Note: the PDK is modified. The flow below ran on ASAP7 with modified .lib files, in which the cells' delays, pin capacitances and power were randomly rescaled. The results are therefore not those of the original ASAP7. The other PDK files (.lef, .gds, wire RC) are unchanged.

<file path="src/rtl/ifu_pkg.sv">
// Shared encodings for the instruction fetch unit: next-PC select codes,
// fetch FSM states and the default reset PC.
package ifu_pkg;

    localparam logic [1:0] NPC_SEQ = 2'b00;
    localparam logic [1:0] NPC_BR  = 2'b01;
    localparam logic [1:0] NPC_J   = 2'b10;
    localparam logic [1:0] NPC_JR  = 2'b11;

    localparam logic [31:0] DefaultResetPc = 32'h0000_3000;

    typedef enum logic [1:0] {
        StStart = 2'b00,
        StFetch = 2'b01,
        StHold  = 2'b10,
        StErr   = 2'b11
    } ifu_state_e;

endpackage

</file>
<file path="src/rtl/ifu_npc.sv">
// Combinational next-PC selection: sequential, branch, jump or register jump,
// plus a misalignment flag for the register-jump target.
module ifu_npc
    import ifu_pkg::*;
(
    input  logic [31:0] pc_plus4_i,
    input  logic [1:0]  npc_sel_i,
    input  logic        branch_taken_i,
    input  logic [31:0] ext_out_i,
    input  logic [25:0] instr_idx_i,
    input  logic [31:0] jr_target_i,
    output logic [31:0] npc_o,
    output logic        misalign_o
);

    always_comb begin
        npc_o = pc_plus4_i;
        unique case (npc_sel_i)
            NPC_SEQ: npc_o = pc_plus4_i;
            NPC_BR: begin
                if (branch_taken_i) begin
                    npc_o = pc_plus4_i + (ext_out_i << 2);
                end
            end
            NPC_J:   npc_o = {pc_plus4_i[31:28], instr_idx_i, 2'b00};
            NPC_JR:  npc_o = jr_target_i;
            default: npc_o = pc_plus4_i;
        endcase
    end

    assign misalign_o = |jr_target_i[1:0];

endmodule

</file>
<file path="src/rtl/ifu.sv">
// Instruction fetch unit: PC and IR registers plus the fetch handshake FSM
// (START -> FETCH -> HOLD, with a terminal ERR on a misaligned jr target).
module ifu
    import ifu_pkg::*;
#(
    parameter logic [31:0] RESET_PC = DefaultResetPc
) (
    input  logic        clk,
    input  logic        rst_n,
    output logic        imem_req,
    output logic [31:0] imem_addr,
    input  logic        imem_ack,
    input  logic [31:0] imem_rdata,
    input  logic        stall,
    input  logic [1:0]  npc_sel,
    input  logic        branch_taken,
    input  logic [31:0] ext_out,
    input  logic [31:0] jr_target,
    output logic [31:0] pc,
    output logic [31:0] pc_plus4,
    output logic [31:0] instr,
    output logic [15:0] imm16,
    output logic        instr_valid,
    output logic        fetch_err
);

    ifu_state_e  state_q, state_d;
    logic [31:0] pc_q, pc_d;
    logic [31:0] ir_q, ir_d;
    logic        err_q, err_d;
    logic [31:0] npc;
    logic        misalign;

    assign pc_plus4 = pc_q + 32'd4;

    ifu_npc u_npc (
        .pc_plus4_i     (pc_plus4),
        .npc_sel_i      (npc_sel),
        .branch_taken_i (branch_taken),
        .ext_out_i      (ext_out),
        .instr_idx_i    (ir_q[25:0]),
        .jr_target_i    (jr_target),
        .npc_o          (npc),
        .misalign_o     (misalign)
    );

    always_comb begin
        state_d = state_q;
        pc_d    = pc_q;
        ir_d    = ir_q;
        err_d   = err_q;
        unique case (state_q)
            StStart: state_d = StFetch;
            StFetch: begin
                if (imem_ack) begin
                    ir_d    = imem_rdata;
                    state_d = StHold;
                end
            end
            StHold: begin
                if (!stall) begin
                    // A bad jr target freezes the PC so it still points at the jr.
                    if (npc_sel == NPC_JR && misalign) begin
                        err_d   = 1'b1;
                        state_d = StErr;
                    end else begin
                        pc_d    = npc;
                        state_d = StFetch;
                    end
                end
            end
            StErr:   state_d = StErr;
            default: state_d = StStart;
        endcase
    end

    always_ff @(posedge clk or negedge rst_n) begin
        if (!rst_n) begin
            state_q <= StStart;
            pc_q    <= RESET_PC;
            ir_q    <= 32'h0;
            err_q   <= 1'b0;
        end else begin
            state_q <= state_d;
            pc_q    <= pc_d;
            ir_q    <= ir_d;
            err_q   <= err_d;
        end
    end

    assign imem_req    = (state_q == StFetch);
    assign imem_addr   = pc_q;
    assign instr_valid = (state_q == StHold);
    assign pc          = pc_q;
    assign instr       = ir_q;
    assign imm16       = ir_q[15:0];
    assign fetch_err   = err_q;

endmodule

</file>
<file path="config.mk">
export PLATFORM = asap7
export DESIGN_NAME = ifu
export DESIGN_NICKNAME = d
export VERILOG_FILES = /design/src/rtl/ifu_pkg.sv /design/src/rtl/ifu_npc.sv /design/src/rtl/ifu.sv
export SDC_FILE = /design/constraint.sdc
export NUM_CORES = 1
export LEC_CHECK = 0
export ABC_AREA = 1
export BC_NLDM_LIB_FILES = /design/modified/asap7sc7p5t_AO_RVT_FF_nldm_211120.lib /design/modified/asap7sc7p5t_INVBUF_RVT_FF_nldm_220122.lib /design/modified/asap7sc7p5t_OA_RVT_FF_nldm_211120.lib /design/modified/asap7sc7p5t_SIMPLE_RVT_FF_nldm_211120.lib /design/modified/asap7sc7p5t_SEQ_RVT_FF_nldm_220123.lib
export BUFFER_PORTS_ARGS = -buffer_cell BUFx2_ASAP7_75t_R
export CAP_MARGIN = 10
export CORE_MARGIN = 2
export CORE_UTILIZATION = 50
export CORNER = BC
export CTS_BUF_LIST = BUFx4_ASAP7_75t_R BUFx8_ASAP7_75t_R
export CTS_CLUSTER_SIZE = 28
export DETAILED_ROUTE_END_ITERATION = 10
export PLACE_DENSITY = 0.81
export SLEW_MARGIN = 20
export SYNTH_ARGS = -nofsm -noshare
export SYNTH_HDL_FRONTEND = slang
export SYNTH_SLANG_ARGS = --single-unit
</file>
<file path="constraint.sdc">
# times in ps, capacitances in fF
create_clock -name clk -period 270 [get_ports clk]
set_input_delay 27 -clock clk [delete_from_list [all_inputs] [get_ports clk]]
set_output_delay 27 -clock clk [all_outputs]
set_load 2 [all_outputs]
</file>
<file path="asap7_excerpts/config.mk">
# From asap7/config.mk (excerpt)
# The design's config.mk overrides what is set with ?=.
export DONT_USE_CELLS          = *x1p*_ASAP7* *xp*_ASAP7*
export DONT_USE_CELLS          += SDF* ICG*
export MIN_ROUTING_LAYER       ?= M2
export MIN_CLK_ROUTING_LAYER   ?= M4
export MAX_ROUTING_LAYER       ?= M7
</file>
<file path="asap7_excerpts/tech.lef">
# From asap7/lef/asap7_tech_1x_201209.lef (excerpt)
LAYER M1
  TYPE ROUTING ;
  DIRECTION VERTICAL ;
  PITCH 0.036 ;
  WIDTH 0.018 ;
END M1
LAYER M2
  TYPE ROUTING ;
  DIRECTION HORIZONTAL ;
  WIDTH 0.018 ;
  PITCH 0.045 0.036 ;
END M2
LAYER M3
  TYPE ROUTING ;
  DIRECTION VERTICAL ;
  PITCH 0.036 ;
  WIDTH 0.018 ;
END M3
LAYER M4
  TYPE ROUTING ;
  DIRECTION HORIZONTAL ;
  PITCH 0.048 ;
  WIDTH 0.024 ;
END M4
LAYER M5
  TYPE ROUTING ;
  DIRECTION VERTICAL ;
  PITCH 0.048 ;
  WIDTH 0.024 ;
END M5
LAYER M6
  TYPE ROUTING ;
  DIRECTION HORIZONTAL ;
  PITCH 0.064 ;
  WIDTH 0.032 ;
END M6
LAYER M7
  TYPE ROUTING ;
  DIRECTION VERTICAL ;
  PITCH 0.064 ;
  WIDTH 0.032 ;
  TYPE ROUTING ;
  DIRECTION VERTICAL ;
END M7
# From asap7/lef/asap7sc7p5t_28_R_1x_220121a.lef (excerpt)
SITE asap7sc7p5t
  CLASS CORE ;
  SIZE 0.054 BY 0.270 ;
END asap7sc7p5t
</file>
<file path="asap7_excerpts/setRC.tcl">
# From asap7/setRC.tcl (excerpt)
# Resistance in kohm and capacitance in fF, per um of wire. Final timing uses extracted values instead.
set_layer_rc -layer M2 -resistance 4.62311E-02 -capacitance 1.84542E-01
set_layer_rc -layer M3 -resistance 3.63251E-02 -capacitance 1.53955E-01
set_layer_rc -layer M4 -resistance 2.03083E-02 -capacitance 1.89434E-01
set_layer_rc -layer M5 -resistance 1.93005E-02 -capacitance 1.71593E-01
set_layer_rc -layer M6 -resistance 1.18619E-02 -capacitance 1.76146E-01
set_layer_rc -layer M7 -resistance 1.25311E-02 -capacitance 1.47030E-01
set_wire_rc -signal -resistance 3.23151E-02 -capacitance 1.73323E-01
set_wire_rc -clock -resistance 5.13971E-02 -capacitance 1.44549E-01
</file>
<file path="asap7_excerpts/modified/cells.lib">
/* modified .lib: these are not the original PDK's values */
/* Excerpt of the modified library that the flow read. It holds, for a selection of cell families,
   the type with the most instances after synthesis (run 1). Some cells of the worst setup path
   after synthesis (run 1) are included. Some of that path's arcs have their delay table, with only
   the index points near the path's slews and loads. The other tables are samples, cut to their
   first index points. All files have the units and conditions of the first. Other cells, attributes
   and tables are omitted. */
/* /design/modified/asap7sc7p5t_AO_RVT_FF_nldm_211120.lib (modified) */
library (asap7sc7p5t_AO_RVT_FF_nldm_211120) {
  delay_model : table_lookup;
  capacitive_load_unit (1,ff);
  leakage_power_unit : "1pW";
  time_unit : "1ps";
  voltage_unit : "1V";
  nom_voltage : 0.77;
  lu_table_template (delay_template_7x7_x1) {
    variable_1 : input_net_transition;
    variable_2 : total_output_net_capacitance;
  }
  cell (AO21x1_ASAP7_75t_R) {
    area : 0.08748;
    leakage_power () {
      value : 42.6479;
    }
    pin (Y) {
      direction : output;
      function : "(A1 * A2) + (B)";
      max_capacitance : 46.08;
    }
    pin (A1) {
      direction : input;
      capacitance : 0.669609;
      rise_capacitance : 0.669609;
      fall_capacitance : 0.660525;
    }
    pin (A2) {
      direction : input;
      capacitance : 0.684907;
      rise_capacitance : 0.684907;
      fall_capacitance : 0.684721;
    }
    pin (B) {
      direction : input;
      capacitance : 0.68522;
      rise_capacitance : 0.676963;
      fall_capacitance : 0.68522;
    }
  }
  cell (AOI21x1_ASAP7_75t_R) {
    area : 0.11664;
    pin (Y) {
      direction : output;
      function : "(!A1 * !B) + (!A2 * !B)";
      max_capacitance : 23.04;
      timing () {
        related_pin : "A2";
        timing_sense : negative_unate;
        timing_type : combinational;
        cell_rise (delay_template_7x7_x1) {
          index_1 ("10, 20, 40");
          index_2 ("0.36, 0.72, 1.44");
          values ( \
            "7.29962, 8.24893, 10.023", \
            "8.83123, 9.94943, 11.9992", \
            "11.0482, 12.3957, 14.8789" \
          );
        }
      }
    }
    pin (A1) {
      direction : input;
      capacitance : 1.33897;
      rise_capacitance : 1.32114;
      fall_capacitance : 1.33897;
    }
    pin (A2) {
      direction : input;
      capacitance : 1.17695;
      rise_capacitance : 1.17595;
      fall_capacitance : 1.17695;
    }
    pin (B) {
      direction : input;
      capacitance : 1.34095;
      rise_capacitance : 1.34095;
      fall_capacitance : 1.33826;
    }
  }
}
/* /design/modified/asap7sc7p5t_INVBUF_RVT_FF_nldm_220122.lib (modified) */
library (asap7sc7p5t_INVBUF_RVT_FF_nldm_211120) {
  lu_table_template (delay_template_7x7_x1) {
    variable_1 : input_net_transition;
    variable_2 : total_output_net_capacitance;
  }
  cell (BUFx2_ASAP7_75t_R) {
    area : 0.0729;
    leakage_power () {
      value : 44.3591;
    }
    pin (Y) {
      direction : output;
      function : "A";
      max_capacitance : 92.16;
      timing () {
        related_pin : "A";
        timing_sense : positive_unate;
        timing_type : combinational;
        cell_rise (delay_template_7x7_x1) {
          index_1 ("5, 10");
          index_2 ("1.44, 2.88, 5.76");
          values ( \
            "14.6296, 17.2662, 21.9415", \
            "16.3875, 19.0174, 23.6955" \
          );
        }
      }
    }
    pin (A) {
      direction : input;
      capacitance : 0.657828;
      rise_capacitance : 0.657828;
      fall_capacitance : 0.657445;
    }
  }
  cell (INVx1_ASAP7_75t_R) {
    area : 0.04374;
    leakage_power () {
      value : 22.179;
    }
    pin (Y) {
      direction : output;
      function : "!A";
      max_capacitance : 46.08;
    }
    pin (A) {
      direction : input;
      capacitance : 0.854645;
      rise_capacitance : 0.854598;
      fall_capacitance : 0.854645;
    }
  }
  cell (INVx2_ASAP7_75t_R) {
    area : 0.05832;
    pin (Y) {
      direction : output;
      function : "!A";
      max_capacitance : 92.16;
      timing () {
        related_pin : "A";
        timing_sense : negative_unate;
        timing_type : combinational;
        cell_rise (delay_template_7x7_x1) {
          index_1 ("5, 10, 20");
          index_2 ("1.44, 2.88, 5.76, 11.52");
          values ( \
            "5.86939, 8.20214, 12.8443, 21.937", \
            "7.53294, 10.2351, 14.7965, 23.9567", \
            "9.91074, 13.5155, 19.0067, 28.1627" \
          );
        }
      }
    }
    pin (A) {
      direction : input;
      capacitance : 1.65056;
      rise_capacitance : 1.64936;
      fall_capacitance : 1.65056;
    }
  }
}
/* /design/modified/asap7sc7p5t_OA_RVT_FF_nldm_211120.lib (modified) */
library (asap7sc7p5t_OA_RVT_FF_nldm_211120) {
  lu_table_template (delay_template_7x7_x1) {
    variable_1 : input_net_transition;
    variable_2 : total_output_net_capacitance;
  }
  cell (OAI21x1_ASAP7_75t_R) {
    area : 0.11664;
    leakage_power () {
      value : 44.8716;
    }
    pin (Y) {
      direction : output;
      function : "(!A1 * !A2) + (!B)";
      max_capacitance : 46.08;
      timing () {
        related_pin : "A2";
        timing_sense : negative_unate;
        timing_type : combinational;
        cell_fall (delay_template_7x7_x1) {
          index_1 ("5, 10, 20");
          index_2 ("0.72, 1.44");
          values ( \
            "5.15819, 6.40524", \
            "5.91351, 7.24322", \
            "7.02707, 8.52953" \
          );
        }
      }
    }
    pin (A1) {
      direction : input;
      capacitance : 1.54901;
      rise_capacitance : 1.54901;
      fall_capacitance : 1.53115;
    }
    pin (A2) {
      direction : input;
      capacitance : 1.34865;
      rise_capacitance : 1.34701;
      fall_capacitance : 1.34865;
    }
    pin (B) {
      direction : input;
      capacitance : 1.72361;
      rise_capacitance : 1.72284;
      fall_capacitance : 1.72361;
    }
  }
}
/* /design/modified/asap7sc7p5t_SIMPLE_RVT_FF_nldm_211120.lib (modified) */
library (asap7sc7p5t_SIMPLE_RVT_FF_nldm_250407) {
  lu_table_template (delay_template_7x7) {
    variable_1 : input_net_transition;
    variable_2 : total_output_net_capacitance;
  }
  power_lut_template (power_template_7x7) {
    variable_1 : input_transition_time;
    variable_2 : total_output_net_capacitance;
  }
  cell (AND2x2_ASAP7_75t_R) {
    area : 0.08748;
    cell_leakage_power : 31.0724;
    leakage_power () {
      value : 31.0724;
    }
    pin (Y) {
      direction : output;
      function : "(A * B)";
      max_capacitance : 92.16;
      timing () {
        related_pin : "A";
        timing_sense : positive_unate;
        timing_type : combinational;
        cell_rise (delay_template_7x7) {
          index_1 ("5, 10");
          index_2 ("1.44, 2.88");
          values ( \
            "15.686, 18.3719", \
            "16.733, 19.4163" \
          );
        }
      }
    }
    pin (A) {
      direction : input;
      capacitance : 0.695598;
      rise_capacitance : 0.695598;
      fall_capacitance : 0.68171;
    }
    pin (B) {
      direction : input;
      capacitance : 0.709724;
      rise_capacitance : 0.708651;
      fall_capacitance : 0.709724;
    }
  }
  cell (MAJx2_ASAP7_75t_R) {
    area : 0.13122;
    cell_leakage_power : 76.7821;
    leakage_power () {
      value : 76.7821;
    }
    pin (Y) {
      direction : output;
      function : "(A * B) + (A * C) + (B * C)";
      max_capacitance : 92.16;
      timing () {
        related_pin : "A";
        timing_sense : positive_unate;
        timing_type : combinational;
        cell_rise (delay_template_7x7) {
          index_1 ("5, 10, 20");
          index_2 ("1.44, 2.88");
          values ( \
            "12.8943, 14.8892", \
            "14.0149, 16.0068", \
            "16.2318, 18.2177" \
          );
        }
      }
    }
    pin (A) {
      direction : input;
      capacitance : 0.778905;
      rise_capacitance : 0.778905;
      fall_capacitance : 0.778544;
    }
    pin (B) {
      direction : input;
      capacitance : 1.47583;
      rise_capacitance : 1.46279;
      fall_capacitance : 1.47583;
    }
    pin (C) {
      direction : input;
      capacitance : 1.27093;
      rise_capacitance : 1.26792;
      fall_capacitance : 1.27093;
    }
  }
  cell (NAND2x1_ASAP7_75t_R) {
    area : 0.08748;
    cell_leakage_power : 39.4323;
    leakage_power () {
      value : 39.4323;
    }
    pin (Y) {
      direction : output;
      function : "(!A) + (!B)";
      max_capacitance : 46.08;
    }
    pin (A) {
      direction : input;
      capacitance : 1.59689;
      rise_capacitance : 1.59689;
      fall_capacitance : 1.54706;
    }
    pin (B) {
      direction : input;
      capacitance : 1.59921;
      rise_capacitance : 1.59683;
      fall_capacitance : 1.59921;
    }
  }
  cell (NAND2x2_ASAP7_75t_R) {
    area : 0.1458;
    pin (Y) {
      direction : output;
      function : "(!A) + (!B)";
      max_capacitance : 92.16;
      timing () {
        related_pin : "A";
        timing_sense : negative_unate;
        timing_type : combinational;
        cell_rise (delay_template_7x7) {
          index_1 ("10, 20");
          index_2 ("1.44, 2.88");
          values ( \
            "11.6858, 14.2231", \
            "15.2815, 18.3186" \
          );
        }
      }
    }
    pin (A) {
      direction : input;
      capacitance : 3.10665;
      rise_capacitance : 3.10665;
      fall_capacitance : 3.01356;
    }
    pin (B) {
      direction : input;
      capacitance : 3.2882;
      rise_capacitance : 3.28257;
      fall_capacitance : 3.2882;
    }
  }
  cell (NOR2x1_ASAP7_75t_R) {
    area : 0.08748;
    cell_leakage_power : 27.9825;
    leakage_power () {
      value : 27.9825;
    }
    pin (Y) {
      direction : output;
      function : "(!A * !B)";
      max_capacitance : 46.08;
      timing () {
        related_pin : "A";
        timing_sense : negative_unate;
        timing_type : combinational;
        cell_rise (delay_template_7x7) {
          index_1 ("5, 10, 20");
          index_2 ("1.44, 2.88, 5.76");
          values ( \
            "8.33682, 11.8879, 18.9078", \
            "9.56612, 13.135, 20.1774", \
            "11.4354, 15.401, 22.5093" \
          );
        }
      }
      internal_power () {
        related_pin : "B";
        rise_power (power_template_7x7) {
          index_1 ("5, 10, 20");
          index_2 ("0.72, 1.44");
          values ( \
            "0.54781, 0.56047", \
            "0.533735, 0.544234", \
            "0.531248, 0.536575" \
          );
        }
      }
    }
    pin (A) {
      direction : input;
      capacitance : 1.14391;
      rise_capacitance : 1.10539;
      fall_capacitance : 1.14391;
    }
    pin (B) {
      direction : input;
      capacitance : 1.1594;
      rise_capacitance : 1.1594;
      fall_capacitance : 1.15734;
    }
  }
  cell (OR2x2_ASAP7_75t_R) {
    area : 0.08748;
    cell_leakage_power : 45.9236;
    leakage_power () {
      value : 45.9236;
    }
    pin (Y) {
      direction : output;
      function : "(A) + (B)";
      max_capacitance : 92.16;
      timing () {
        related_pin : "A";
        timing_sense : positive_unate;
        timing_type : combinational;
        cell_fall (delay_template_7x7) {
          index_1 ("5, 10");
          index_2 ("2.88, 5.76, 11.52");
          values ( \
            "14.308, 17.3795, 22.7915", \
            "15.1959, 18.2715, 23.688" \
          );
        }
      }
    }
    pin (A) {
      direction : input;
      capacitance : 0.792284;
      rise_capacitance : 0.774885;
      fall_capacitance : 0.792284;
    }
    pin (B) {
      direction : input;
      capacitance : 0.789418;
      rise_capacitance : 0.789418;
      fall_capacitance : 0.78863;
    }
  }
  cell (TIEHIx1_ASAP7_75t_R) {
    area : 0.04374;
    cell_leakage_power : 0.484314;
    leakage_power () {
      value : 0.484314;
    }
    pin (H) {
      direction : output;
      function : "1";
    }
  }
  cell (XOR2x2_ASAP7_75t_R) {
    area : 0.16038;
    cell_leakage_power : 64.6652;
    leakage_power () {
      value : 64.6652;
    }
    pin (Y) {
      direction : output;
      function : "(A * !B) + (!A * B)";
      max_capacitance : 92.16;
      timing () {
        related_pin : "A";
        timing_sense : non_unate;
        timing_type : combinational;
        cell_rise (delay_template_7x7) {
          index_1 ("20, 40");
          index_2 ("2.88, 5.76, 11.52, 23.04");
          values ( \
            "23.8484, 27.3825, 33.7436, 45.8995", \
            "26.8608, 30.3858, 36.7394, 48.9122" \
          );
        }
      }
      internal_power () {
        related_pin : "B";
        rise_power (power_template_7x7) {
          index_1 ("5, 10");
          index_2 ("1.44, 2.88");
          values ( \
            "1.64087, 1.65801", \
            "1.62534, 1.64594" \
          );
        }
      }
    }
    pin (A) {
      direction : input;
      capacitance : 1.13524;
      rise_capacitance : 1.04734;
      fall_capacitance : 1.13524;
    }
    pin (B) {
      direction : input;
      capacitance : 1.23318;
      rise_capacitance : 1.23318;
      fall_capacitance : 1.22573;
    }
  }
}
/* /design/modified/asap7sc7p5t_SEQ_RVT_FF_nldm_220123.lib (modified) */
library (asap7sc7p5t_SEQ_RVT_FF_nldm_220123) {
  lu_table_template (delay_template_7x7) {
    variable_1 : input_net_transition;
    variable_2 : total_output_net_capacitance;
  }
  power_lut_template (passive_power_template_7x1) {
    variable_1 : input_transition_time;
  }
  cell (DFFASRHQNx1_ASAP7_75t_R) {
    area : 0.37908;
    leakage_power () {
      value : 106.776;
    }
    pin (QN) {
      direction : output;
      function : "IQN";
      max_capacitance : 46.08;
      timing () {
        related_pin : "CLK";
        timing_sense : non_unate;
        timing_type : rising_edge;
        cell_fall (delay_template_7x7) {
          index_1 ("5, 10");
          index_2 ("5.76, 11.52, 23.04");
          values ( \
            "38.909, 49.6287, 68.7643", \
            "39.9682, 50.6875, 69.8066" \
          );
        }
      }
    }
    pin (CLK) {
      direction : input;
      capacitance : 0.558499;
      rise_capacitance : 0.558499;
      fall_capacitance : 0.558283;
      internal_power () {
        when : "(!D * !RESETN * !SETN * !QN)";
        rise_power (passive_power_template_7x1) {
          index_1 ("5, 10");
          values ( \
            "0.4683, 0.461524" \
          );
        }
      }
    }
    pin (D) {
      direction : input;
      capacitance : 0.692006;
      rise_capacitance : 0.692006;
      fall_capacitance : 0.688767;
    }
    pin (RESETN) {
      direction : input;
      capacitance : 0.891229;
      rise_capacitance : 0.891229;
      fall_capacitance : 0.888336;
    }
    pin (SETN) {
      direction : input;
      capacitance : 1.29255;
      rise_capacitance : 1.28994;
      fall_capacitance : 1.29255;
    }
    ff (IQN,IQNN) {
      clear : "!SETN";
      clocked_on : "CLK";
      next_state : "!D";
      preset : "!RESETN";
    }
  }
}
</file>
# results with the modified .lib
=== Word-level counts from Yosys, hierarchy flattened ===
Cells that the tools add are included.

* Register bits: 67
* Word-level logic and storage cells: 30
* Output and inout port bits: 147

* Reduce and logical (&&, ||, !) cells: 8
* Bitwise gates (word level): 2
* Mux-type cells: 6
* Add/subtract/negate cells: 2
* Equality and inequality tests: 8

{| class="wikitable"
|+ Operators by type and width
! operator !! number
|-
| $pmux W32 S4 || 1
|-
| $add A32 B3 Y32 const B || 1
|-
| $add A32 B32 Y32 || 1
|-
| $mux W32 || 1
|-
| $eq A2 B2 Y1 const B || 4
|-
| $pmux W2 S4 || 1
|-
| $mux W2 || 3
|-
| $reduce_and A3 Y1 || 2
|-
| $eq A2 B1 Y1 const B || 2
|-
| $logic_not A2 Y1 || 2
|-
| $reduce_and A2 Y1 || 2
|-
| $ne A2 B1 Y1 const B || 1
|-
| $ne A2 B2 Y1 const B || 1
|-
| $not A1 Y1 || 2
|-
| $reduce_or A2 Y1 || 1
|-
| $logic_and A1 B1 Y1 || 1
|}

=== Logic depth before layout (Yosys ltp) ===
Gate-level depths: netlist (run 1).

* Depth after elaboration: 5
* Mapped depth: 17
* Mapped depth without buffers: 16

=== By module ===
From an unflattened synthesis (run 1), not the netlist that was laid out.

* Cell total of the unflattened synthesis: 1,029
* Area total of the unflattened synthesis: 121.495 um^2

{| class="wikitable"
|+ Modules (own cells, without submodules)
! module !! area each (um^2) !! instances !! cells each
|-
| ifu_npc || 62.023 || 1 || 561
|-
| ifu || 59.472 || 1 || 468
|}

=== Worst setup path before layout (run 1) ===
Ideal clock, no wire load.

* Kind: reg-to-reg
* Start point: register pc_q[2], in the netlist imem_addr[2]
* End point: register pc_q[31], in the netlist imem_addr[31]
* Data required time: 259.6 ps
* Buffers on the path: 0
* Stages on the path, launching flop included: 17
* Data arrival time: 280.3 ps
* Library setup time: 10.4 ps
* Path slack: -20.7 ps
* Period minus slack after synthesis: 290.7 ps
* Cells stage by stage: DFFASRHQNx1 -> OR2x6 -> OR2x2 -> OR2x2 -> OR3x1 -> INVx2 -> NOR2x2 -> XOR2x2 -> NOR2x1 -> INVx2 -> NOR2x2 -> NAND2x2 -> NOR2x1 -> NOR2x1 -> XOR2x1 -> OAI21x1 -> AOI21x1

* Word-level cells in the longest chain between the ends: 4

{| class="wikitable"
|+ Ends and longest elaborated chain
! item !! RTL line !! text
|-
| start: declaration || ifu.sv:28 || <nowiki>logic [31:0] pc_q, pc_d;</nowiki>
|-
| start signal: assignment || ifu.sv:85 || <nowiki>pc_q <= pc_d;</nowiki>
|-
| $add A32 B3 Y32 || ifu.sv:34 || <nowiki>assign pc_plus4 = pc_q + 32'd4;</nowiki>
|-
| via pc_plus4[24] || ifu.sv:20 || <nowiki>output logic [31:0] pc_plus4,</nowiki>
|-
| $add A32 B32 Y32 || ifu_npc.sv:22 || <nowiki>npc_o = pc_plus4_i + (ext_out_i << 2);</nowiki>
|-
| $mux W32 || ifu_npc.sv:21 || <nowiki>if (branch_taken_i) begin</nowiki>
|-
| $pmux W32 S4 || ifu_npc.sv:18 || <nowiki>unique case (npc_sel_i)</nowiki>
|}

The timed path passes the listed nets, and every way through them passes these cells.
A chain may end at the register's enable or synchronous reset.

=== Final worst setup path (run 1) ===
* Start point: register pc_q[2], in the netlist imem_addr[2]
* End point: register pc_q[23], in the netlist imem_addr[23]

* Word-level cells in the longest chain between the ends: 4

{| class="wikitable"
|+ Ends and longest elaborated chain
! item !! RTL line
|-
| $add A32 B3 Y32 (*) || ifu.sv:34
|-
| $add A32 B32 Y32 || ifu_npc.sv:22
|-
| $mux W32 || ifu_npc.sv:21
|-
| $pmux W32 S4 (*) || ifu_npc.sv:18
|}

Every way passes the cells marked *; elsewhere a longest branch is shown, timed or not.

=== Cells and area after synthesis (run 1), for the excerpt's cell types ===
{| class="wikitable"
|+ Instances and area
! cell type !! number !! area of all instances (um^2)
|-
| INVx1 || 128 || 5.599
|-
| NOR2x1 || 104 || 9.098
|-
| BUFx2 || 78 || 5.686
|-
| AO21x1 || 70 || 6.124
|-
| DFFASRHQNx1 || 67 || 25.398
|-
| OAI21x1 || 62 || 7.232
|-
| OR2x2 || 55 || 4.811
|-
| XOR2x2 || 50 || 8.019
|-
| AOI21x1 || 49 || 5.715
|-
| NAND2x1 || 24 || 2.100
|-
| AND2x2 || 18 || 1.575
|-
| MAJx2 || 7 || 0.919
|-
| INVx2 || 6 || 0.350
|-
| NAND2x2 || 4 || 0.583
|-
| TIEHIx1 || 1 || 0.044
|-
| other types (24) || 193 || 25.865
|-
| total || 916 || 109.117
|}

=== Worst setup path after synthesis (run 1), arc by arc ===
Ideal clock, no wire load.

* Kind: reg-to-reg
* Clock arrival at the launching flip-flop: 0.0 ps

{| class="wikitable"
|+ Arcs
! cell type !! timing arc !! transitions !! input slew (ps) !! fanout !! output load (fF) !! arc delay (ps)
|-
| DFFASRHQNx1 || CLK->QN || rise->fall || 0.0 || 8 || 8.48 || 42.9
|-
| OR2x6 || A->Y || fall->fall || 36.5 || 4 || 5.31 || 21.6
|-
| OR2x2 || B->Y || fall->fall || 8.3 || 3 || 2.78 || 14.6
|-
| OR2x2 || A->Y || fall->fall || 8.8 || 5 || 5.53 || 17.8
|-
| OR3x1 || B->Y || fall->fall || 13.4 || 2 || 2.79 || 20.7
|-
| INVx2 || A->Y || fall->rise || 13.9 || 2 || 3.24 || 12.1
|-
| NOR2x2 || B->Y || rise->fall || 15.4 || 5 || 6.05 || 14.0
|-
| XOR2x2 || A->Y || fall->rise || 21.9 || 4 || 6.34 || 28.3
|-
| NOR2x1 || B->Y || rise->fall || 18.3 || 2 || 2.99 || 14.6
|-
| INVx2 || A->Y || fall->rise || 19.4 || 1 || 2.34 || 12.0
|-
| NOR2x2 || B->Y || rise->fall || 14.3 || 3 || 5.90 || 13.5
|-
| NAND2x2 || A->Y || fall->rise || 18.7 || 2 || 2.45 || 16.9
|-
| NOR2x1 || A->Y || rise->fall || 18.8 || 1 || 1.14 || 11.2
|-
| NOR2x1 || A->Y || fall->rise || 12.1 || 1 || 1.94 || 11.2
|-
| XOR2x1 || A->Y || rise->rise || 14.6 || 1 || 1.35 || 13.6
|-
| OAI21x1 || A2->Y || rise->fall || 11.8 || 1 || 1.18 || 7.0
|-
| AOI21x1 || A2->Y || fall->rise || 10.7 || 1 || 0.69 || 8.3
|}

* Data arrival time: 280.3 ps
* Data required time: 259.6 ps
* Path slack: -20.7 ps

# results with the modified .lib
==> impl_metrics.tcl, run 1 <==
set metrics [dict create \
    fmax_mhz 3380 \
    grt_max_degree 41 \
    netlist-cell-type-count 39 \
    cap_violations 0 \
    hold_viol 0 \
    drc 0 \
    cellLeakagePower_nw 46.2 \
    maxSlewViolCount 0 \
    cts_root_buffer "BUFx4" \
    fin_area_um2 151 \
    status "finished, violations left" \
    drt_first_pass_iters 3 \
    clkSlewWorstSetupHoldPaths_ps 24 \
    die_area_um2 352 \
    io_buffers 247 \
    p_switching_mw 2.68 \
    nets 1501 \
    final_common_cell "BUFx2" \
    peakVddDrop_mv 10.2 \
    ctsHtreeMaxLevel 3 \
    num_rows 54 \
    core-area_um2 214 \
    swShare_pct 46.2 \
    n_antenna_cell 0 \
    ios 250 \
    grt_pass1_vias 9388 \
    routed-via-count 10200 \
    path_cells "OR2x6 > OR2x6 > OR3x2 > NOR2x1 > XOR2x2 > XNOR2x2 > OR4x1 > NOR2x1 > OAI21x1 > NAND2x1 > XOR2x2 > AO21x1 > AOI21x1" \
    placed_cells_incl_taps 1394 \
    crit_buf_inv 0 \
    grt-ovfl-total 0 \
    worst_slew_pin_slew_ps 140 \
    slowest_stage "DFFASRHQNx1" \
    drt-initial-drc-count 226 \
    dp_hpwl_um 2760 \
    dpl_cell_area_um2 140 \
    cts.sinks 67 \
    clkPwrFrac_pct 4.6 \
    crit_fanout 6 \
    clk_latency_ps 57 \
    cts_tree "built" \
    power_frac_seq_pct 19.1 \
    final_antenna_net_count 0 \
    area_growth_pct 38.2 \
    holdWs_ps 1.67 \
    cts_buffers 9 \
    rsz0062_at_grt "true" \
    setup_slack_ps -25.8 \
    synth.avg_cell_area_um2 0.119 \
    drt-total-wl_um 3340 \
    grt_usage_pct 11.2 \
    synthCells 916 \
    ys_seq_area_share_pct 23.3 \
    setup-tns-final_ps -299 \
    total_power_mw 5.79 \
    synth_seq_cells 67 \
    slew-limit-headroom_pct 56.2 \
    instances_no_fill 1509 \
    slowest_delay_ps 44 \
    powerDensity_mw_per_mm2 38400 \
    violations "setup timing" \
    pwr-share-comb_pct 76.3 \
    grt_pass1_wl_um 5000 \
    worstSetupPathType "flop to flop" \
    critPathArrivalTime_ps 341 \
    period_share_pct 110 \
    post_drt_wl_per_cell_um 2.21 \
    drive_above_1_share_pct 54.0 \
    end_kind "flop" \
    worstHoldPathType "primary input to flop" \
    finalCriticalPeriod_ps 296 \
    critical_path.top_delay_family "simple AND/OR/NAND/NOR gates" \
    setup-violations-final 20 \
    netlist_area_um2 109 \
    start_util_pct 51.0 \
    place_congestion 0.629 \
    intPower_mw 3.11 \
    final_cell_mix "327 x BUFx2, 134 x BUFx3, 114 x INVx1, 95 x NOR2x1, 69 x AO21x1" \
    ctsLongestPathBuffers 2 \
    critPathLaunchType "flop" \
    fp.dieH_um 18.8 \
    skew_ps 4.62 \
    cp.required_ps 316 \
    vias_per_cell 6.78 \
    die_w_um 18.8 \
    synth_warnings 1 \
]
sequential cells by signal (all words and copies together), names as in the netlist:
name and cells:
state_q 2, imem_addr 32, instr 32, fetch_err 1
worst reg2reg max path: stages (launching register included):
cell and delay, ps:
DFFASRHQNx1 44, OR2x6 21, OR2x6 16, OR3x2 26, NOR2x1 12, XOR2x2 25, XNOR2x2 30, OR4x1 27
NOR2x1 13, OAI21x1 13, NAND2x1 17, XOR2x2 18, AO21x1 16, AOI21x1 9
timing repair:
action,CTS,global route
gates resized for setup,21,19
hold buffers,84,1
setup buffers,13,2
endpoints found under the hold margin,60,1
pin swaps,29,30
endpoints found under the setup margin,21,27
power by group through the flow:
stage               Sequential (mW)  Combinational [mW]  Clock [mW]
global placement               1.11                4.22           0
detailed placement             1.12                4.24           0
global route                   1.12                4.57       0.275
floorplan                      1.13                3.07           0
finish                         1.11                4.42       0.265
CTS                            1.10                4.38       0.264
cell type report:
class	count	area (um2)
timing repair buffer	483	38.8
clock buffer	9	0.919
clock inverter	7	0.569
multi-input combinational	634	72.9
tap	108	3.15
inverter	134	6.17
tie	67	2.93
fill	1014	63.4
sequential	67	25.4
routing by layer:
metal / global-route usage, % / wire [um]
M7: 0 / 0
M6: 0 / 0
M2: 23.0 / 1020
M4: 5.01 / 523
M3: 23.2 / 1620
M5: 3.33 / 179
kinds of logic after synthesis:
family,synth area share [%]
AO/OA/AOI/OAI,29.5
AND/OR/NAND/NOR,23.9
buffers and inverters,10.9
XOR/XNOR,11.2
flip-flops,23.3
adder cells (fa/ha/maj),1.22
other,0.0401
Yosys cell counts:
cell           n  share of area (%)
INVx1        128                5.1
NOR2x1       104                8.3
BUFx2         78                5.2
AO21x1        70                5.6
DFFASRHQNx1   67                 23
OAI21x1       62                6.6
OR2x2         55                4.4
XOR2x2        50                7.3
AOI21x1       49                5.2
AOI22x1       28                3.7
OA21x2        28                2.6
NAND2x1       24                1.9
XNOR2x2       22                3.2
OR4x1         20                1.9
AND2x2        18                1.4
NOR2x2        16                2.1
OA211x2       13                1.4
OR3x1         11               0.88
AO22x1         8               0.96
NOR3x1         8                1.2
AO221x1        7               0.94
AOI211x1       7                1.1
MAJx2          7               0.84
INVx2          6               0.32
AND3x1         5               0.40
AOI221x1       4               0.75
NAND2x2        4               0.53
FAx1           2               0.37
OA22x2         2               0.27
OR2x6          2               0.32
XNOR2x1        2               0.32
XOR2x1         2               0.32
AND4x1         1              0.094
AO31x2         1               0.21
BUFx3          1              0.080
BUFx6f         1               0.13
NOR3x2         1               0.27
OR3x2          1              0.094
TIEHIx1        1              0.040
metrics by stage:
stage / setup WS, ps / utilization, %
after global placement: -16.0 / 65.5
after detailed placement: -18.7 / 65.5
final: -25.8 / 70.4
after CTS: -22.5 / 70.0
after floorplan: -14.1 / -
after global routing: -31.8 / 70.4
final timing paths:
| check | startpoint | endpoint | slack, ps | cells past startpoint |
|---|---|---|---|---|
| max | imem_addr[2]$_DFFE_PN0P_ | imem_addr[23]$_DFFE_PN0P_ | -26 | 13 |
| min | jr_target[21] | imem_addr[21]$_DFFE_PN0P_ | 2 | 4 |
| max reg2reg | imem_addr[2]$_DFFE_PN0P_ | imem_addr[23]$_DFFE_PN0P_ | -26 | 13 |
| min reg2reg | fetch_err$_DFFE_PN0P_ | fetch_err$_DFFE_PN0P_ | 41 | 2 |
| max in group asynchronous | rst_n | instr[19]$_DFFE_PN0P_ | 180 | 4 |
| min in group asynchronous | rst_n | imem_addr[0]$_DFFE_PN0P_ | 14 | 3 |
Note: power is estimated with default switching activity, not from simulation.
==> run 2: changes to the inputs <==
--- a/config.mk
+++ b/config.mk
@@ -16,6 +16,7 @@
 export CTS_CLUSTER_SIZE = 28
 export DETAILED_ROUTE_END_ITERATION = 10
 export PLACE_DENSITY = 0.81
+export RECOVER_POWER = 50
 export SLEW_MARGIN = 20
 export SYNTH_ARGS = -nofsm -noshare
 export SYNTH_HDL_FRONTEND = slang
# results with the modified .lib
==> run 2 against run 1 <==
Against the previous run: total power hardly changed; first-iteration DRC count is 6.6% higher; critical path type unchanged; the flow still finishes with violations (setup timing); sequential cell count stayed put.
==> impl_metrics.tcl, run 2 (synthesis results as in run 1) <==
set metrics [dict create \
    status "finished, violations left" \
    violations "setup timing" \
    cts_tree "built" \
    drt_first_pass_iters 3 \
    total_power_mw 5.79 \
    worstHoldPathType "primary input to flop" \
    drc 0 \
    grt_pass1_wl_um 5000 \
    final_common_cell "BUFx2" \
    grt_pass1_vias 9388 \
    fp.dieH_um 18.8 \
    holdWs_ps 1.64 \
    min_to "imem_addr[21]$_DFFE_PN0P_" \
    cts_buffers 9 \
    n_antenna_cell 0 \
    crit_fanout 6 \
    instances_no_fill 1509 \
    drive_above_1_share_pct 54.0 \
    cts_root_buffer "BUFx4" \
    final_cell_mix "329 x BUFx2, 133 x BUFx3, 114 x INVx1, 95 x NOR2x1, 69 x AO21x1" \
    finalCriticalPeriod_ps 294 \
    timing.rr.end "imem_addr[23]$_DFFE_PN0P_" \
    end_kind "flop" \
    ctsHtreeMaxLevel 3 \
    critPathArrivalTime_ps 340 \
    die_w_um 18.8 \
    core-area_um2 214 \
    ctsLongestPathBuffers 2 \
    cp.required_ps 316 \
    hp-start "jr_target[21]" \
    routed-via-count 10300 \
    place_ws_ps -18.7 \
    drt-initial-drc-count 241 \
    grt-ovfl-total 0 \
    maxSlewViolCount 0 \
    nets 1501 \
    place_congestion 0.629 \
    clk_latency_ps 58 \
    worstSetupPathType "flop to flop" \
    critPathLaunchType "flop" \
    placed_cells_incl_taps 1394 \
    r2r_start "imem_addr[2]$_DFFE_PN0P_" \
    post_drt_wl_per_cell_um 2.21 \
    grt_max_degree 41 \
    utilization_pct 70.4 \
    r2r_cells 13 \
    hold_viol 0 \
    fin_area_um2 151 \
    slew-limit-headroom_pct 52.7 \
    min_path_cells 4 \
    cellLeakagePower_nw 46.1 \
    grt_usage_pct 11.2 \
    drt-total-wl_um 3340 \
    powerDensity_mw_per_mm2 38400 \
    rsz0062_at_grt "true" \
    cts.sinks 67 \
    final_antenna_net_count 0 \
    setup_slack_ps -24.4 \
    worst_slew_pin_slew_ps 151 \
    start_util_pct 51.0 \
    dp_hpwl_um 2760 \
    clkSlewWorstSetupHoldPaths_ps 24 \
    area_growth_pct 38.1 \
    dpl_cell_area_um2 140 \
    peakVddDrop_mv 10.2 \
    setup-violations-final 19 \
    cap_violations 0 \
    vias_per_cell 6.81 \
    fmax_mhz 3400 \
    ios 250 \
    period_share_pct 109 \
    setup-tns-final_ps -291 \
    num_rows 54 \
    skew_ps 4.53 \
    r2r_slack_ps -24 \
    io_buffers 247 \
    die_area_um2 352 \
    fillers 1016 \
]
-- run 2: cell count changes in the layout (fill, tap and decap cells not counted) --
cell / delta
AND3x1: +1
AND3x2: -1
BUFx2: +2
BUFx3: -1
BUFx6f: -1
-- run 2: critical path, stage by stage (launching register included) --
cell         delay [ps]
DFFASRHQNx1          44
OR2x6                20
OR2x6                15
OR3x2                25
NOR2x1               10
XOR2x2               25
XNOR2x2              29
OR4x1                26
NOR2x1               12
OAI21x1              12
NAND2x1              17
XOR2x2               18
AO21x1               15
AOI21x1               9
-- run 2: final cells by class --
cell class,count,area [um2],share of cell area [%]
inverters,134,6.17,4.09
well taps,108,3.15,2.09
repair buffers,483,38.7,25.7
multi-input cells,634,72.9,48.4
flip-flops and latches,67,25.4,16.9
clock buffers,9,0.919,0.610
tie cells,67,2.93,1.95
clock inverters,7,0.569,0.377
-- run 2: where the power goes --
| group | switching [mW] | internal, mW |
|---|---|---|
| clock | 0.172 | 0.0932 |
| combinational | 2.29 | 2.13 |
| sequential | 0.214 | 0.893 |
-- run 2: how the worst max path moves through the flow --
stage                             startpoint                        end  cells past startpoint
finish              imem_addr[2]$_DFFE_PN0P_  imem_addr[23]$_DFFE_PN0P_                     13
global route        imem_addr[2]$_DFFE_PN0P_  imem_addr[31]$_DFFE_PN0P_                     15
CTS                 imem_addr[2]$_DFFE_PN0P_  imem_addr[23]$_DFFE_PN0P_                     13
detailed placement  imem_addr[2]$_DFFE_PN0P_  imem_addr[23]$_DFFE_PN0P_                     13
global placement    imem_addr[2]$_DFFE_PN0P_  imem_addr[23]$_DFFE_PN0P_                     13
floorplan           imem_addr[2]$_DFFE_PN0P_  imem_addr[23]$_DFFE_PN0P_                     13
-- run 2: timing repair --
item                                    CTS  global route
endpoints found under the setup margin   21            27
pin swaps                                29            30
hold endpoints to repair                 60             1
gates resized for setup                  21            19
hold buffers                             84             1
setup buffers                            13             2
-- run 2: layer usage --
layer  vias to the layer above  part of all wire, %  routed length, um  track usage [%]
M6                           0                    0                  0                0
M4                         165                   15                503             5.01
M1                        3852                    -                  -                -
M7                           -                    0                  0                0
M2                        5425                   31               1040             23.0
M5                           0                  5.4                180             3.33
M3                         828                   49               1620             23.2
==> run 3: changes to the inputs <==
--- a/config.mk
+++ b/config.mk
@@ -10,12 +10,12 @@
 export BUFFER_PORTS_ARGS = -buffer_cell BUFx2_ASAP7_75t_R
 export CAP_MARGIN = 10
 export CORE_MARGIN = 2
-export CORE_UTILIZATION = 50
+export CORE_UTILIZATION = 40
 export CORNER = BC
 export CTS_BUF_LIST = BUFx4_ASAP7_75t_R BUFx8_ASAP7_75t_R
 export CTS_CLUSTER_SIZE = 28
 export DETAILED_ROUTE_END_ITERATION = 10
-export PLACE_DENSITY = 0.81
+export PLACE_DENSITY = 0.68
 export RECOVER_POWER = 50
 export SLEW_MARGIN = 20
 export SYNTH_ARGS = -nofsm -noshare
# results with the modified .lib
==> run 3 against run 2 <==
Against the previous run: the flow still finishes with violations (setup timing); register-to-register slack improved by 2 ps; cell count increased by 0.13%; worst hold slack improved by 0.63 ps; design area decreased by 0.56%; first-iteration DRC count decreased by 28%; clock power decreased by 3%; clock skew decreased by 0.28 ps; non-clock buffer count decreased by 10; via count decreased by 1.5%; critical path type unchanged; highest routed layer unchanged.
==> impl_metrics.tcl, run 3 (synthesis results as in run 1) <==
set metrics [dict create \
    status "finished, violations left" \
    violations "setup timing" \
    end_kind "flop" \
    setup-tns-final_ps -254 \
    place_congestion 0.594 \
    slowest_delay_ps 44 \
    slew-limit-headroom_pct 11.9 \
    drive_above_1_share_pct 53.4 \
    drc 0 \
    fp.dieH_um 20.5 \
    powerDensity_mw_per_mm2 38400 \
    placed_cells_incl_taps 1406 \
    min_path_cells 4 \
    cellLeakagePower_nw 45.5 \
    fin_area_um2 150 \
    grt_pass1_vias 9218 \
    post_drt_wl_per_cell_um 2.24 \
    setup-violations-final 20 \
    cp.required_ps 316 \
    ctsLongestPathBuffers 2 \
    io_buffers 247 \
    peakVddDrop_mv 13.6 \
    vias_per_cell 6.69 \
    nets 1491 \
    final_common_cell "BUFx2" \
    final_antenna_net_count 0 \
    area_growth_pct 37.3 \
    r2r_cells 14 \
    fillers 1432 \
    rsz0062_at_grt "true" \
    start_util_pct 41.0 \
    cts_root_buffer "BUFx4" \
    drt_first_pass_iters 4 \
    critPathLaunchType "flop" \
    final_cell_mix "324 x BUFx2, 135 x BUFx3, 115 x INVx1, 98 x NOR2x1, 69 x AO21x1" \
    critPathArrivalTime_ps 339 \
    multi_input_area_um2 72.9 \
    grt_max_degree 66 \
    instances_no_fill 1511 \
    cts.sinks 67 \
    cts_tree "built" \
    finalCriticalPeriod_ps 292 \
    worst_slew_pin_slew_ps 282 \
    n_antenna_cell 0 \
    holdWs_ps 2.27 \
    clk_latency_ps 57 \
    cap_violations 0 \
    setup_slack_ps -22.4 \
    ff_latch_area_um2 25.4 \
    num_rows 60 \
    skew_ps 4.25 \
    period_share_pct 108 \
    drt-initial-drc-count 174 \
    path_cells "OR2x6 > OR2x6 > OR3x2 > XOR2x2 > XNOR2x2 > OA21x2 > INVx2 > AOI21x1 > INVx2 > OAI21x1 > NAND2x1 > XOR2x2 > AO21x1 > AOI21x1" \
    grt-ovfl-total 0 \
    fmax_mhz 3420 \
    worstHoldPathType "primary input to flop" \
    ctsHtreeMaxLevel 3 \
    maxSlewViolCount 0 \
    clkSlewWorstSetupHoldPaths_ps 22 \
    slowest_stage "DFFASRHQNx1" \
    core-area_um2 266 \
    dp_hpwl_um 2840 \
    crit_fanout 6 \
    hold_viol 0 \
    die_w_um 20.5 \
    grt_usage_pct 9.49 \
    ios 250 \
    cts_buffers 9 \
    drt-total-wl_um 3380 \
    worstSetupPathType "flop to flop" \
    routed-via-count 10100 \
    die_area_um2 421 \
    grt_pass1_wl_um 5040 \
    dpl_cell_area_um2 141 \
]
[run 3: per-layer routing]
layer	vias up	GRT usage (%)	wire, um
M6	0	0	0
M4	162	4.00	440
M3	718	18.9	1580
M7	-	0	0
M1	3832	-	-
M5	0	2.97	200
M2	5403	20.6	1170
[run 3: area by class of cell]
type / instances / area share, %
timing repair buffer: 473 / 25.0
clock inverter: 6 / 0.302
sequential: 67 / 17.0
clock buffer: 10 / 0.681
tie: 67 / 1.96
inverter: 134 / 4.11
tap: 120 / 2.34
multi-input combinational: 634 / 48.7
[run 3: final timing paths]
path | slack [ps] | start | end
max in group asynchronous | 145 | rst_n | instr[18]$_DFFE_PN0P_
hold reg to reg | 40 | fetch_err$_DFFE_PN0P_ | fetch_err$_DFFE_PN0P_
min in group asynchronous | 5 | rst_n | instr[23]$_DFFE_PN0P_
hold / removal | 2 | jr_target[17] | imem_addr[17]$_DFFE_PN0P_
setup / recovery | -22 | imem_addr[2]$_DFFE_PN0P_ | imem_addr[23]$_DFFE_PN0P_
setup reg to reg | -22 | imem_addr[2]$_DFFE_PN0P_ | imem_addr[23]$_DFFE_PN0P_
[run 3: what timing repair did]
item                                    4_1_cts  5_1_grt
endpoints found under the setup margin       20       26
setup buffers                                 6        5
cloned                                        0        0
resized for setup                            12       23
endpoints found under the hold margin        54        1
pin swaps                                    23       27
hold buffers                                 77        1
[run 3: critical path: cells and delay by family (launching register included)]
family	cells	cell delay, ps
AO/OA/AOI/OAI	5	64
XOR/XNOR	3	72
buffers and inverters	2	21
flip-flops	1	44
AND/OR/NAND/NOR	4	78
[run 3: per-stage QoR]
stage / worst slack (ps) / power, mW / utilization [%]
2_1_floorplan: -14.1 / 4.20 / -
5_1_grt: -29.5 / 5.95 / 56.3
6_report: -22.4 / 5.76 / 56.3
3_5_place_dp: -16.7 / 5.38 / 52.8
3_3_place_gp: -14.8 / 5.36 / 52.8
4_1_cts: -19.5 / 5.69 / 55.9
[run 3: report_power, final]
group	switching [mW]	internal [mW]	total, mW
clock network	0.162	0.0963	0.258
logic	2.28	2.11	4.40
registers	0.212	0.893	1.10
total	2.66	3.10	5.76
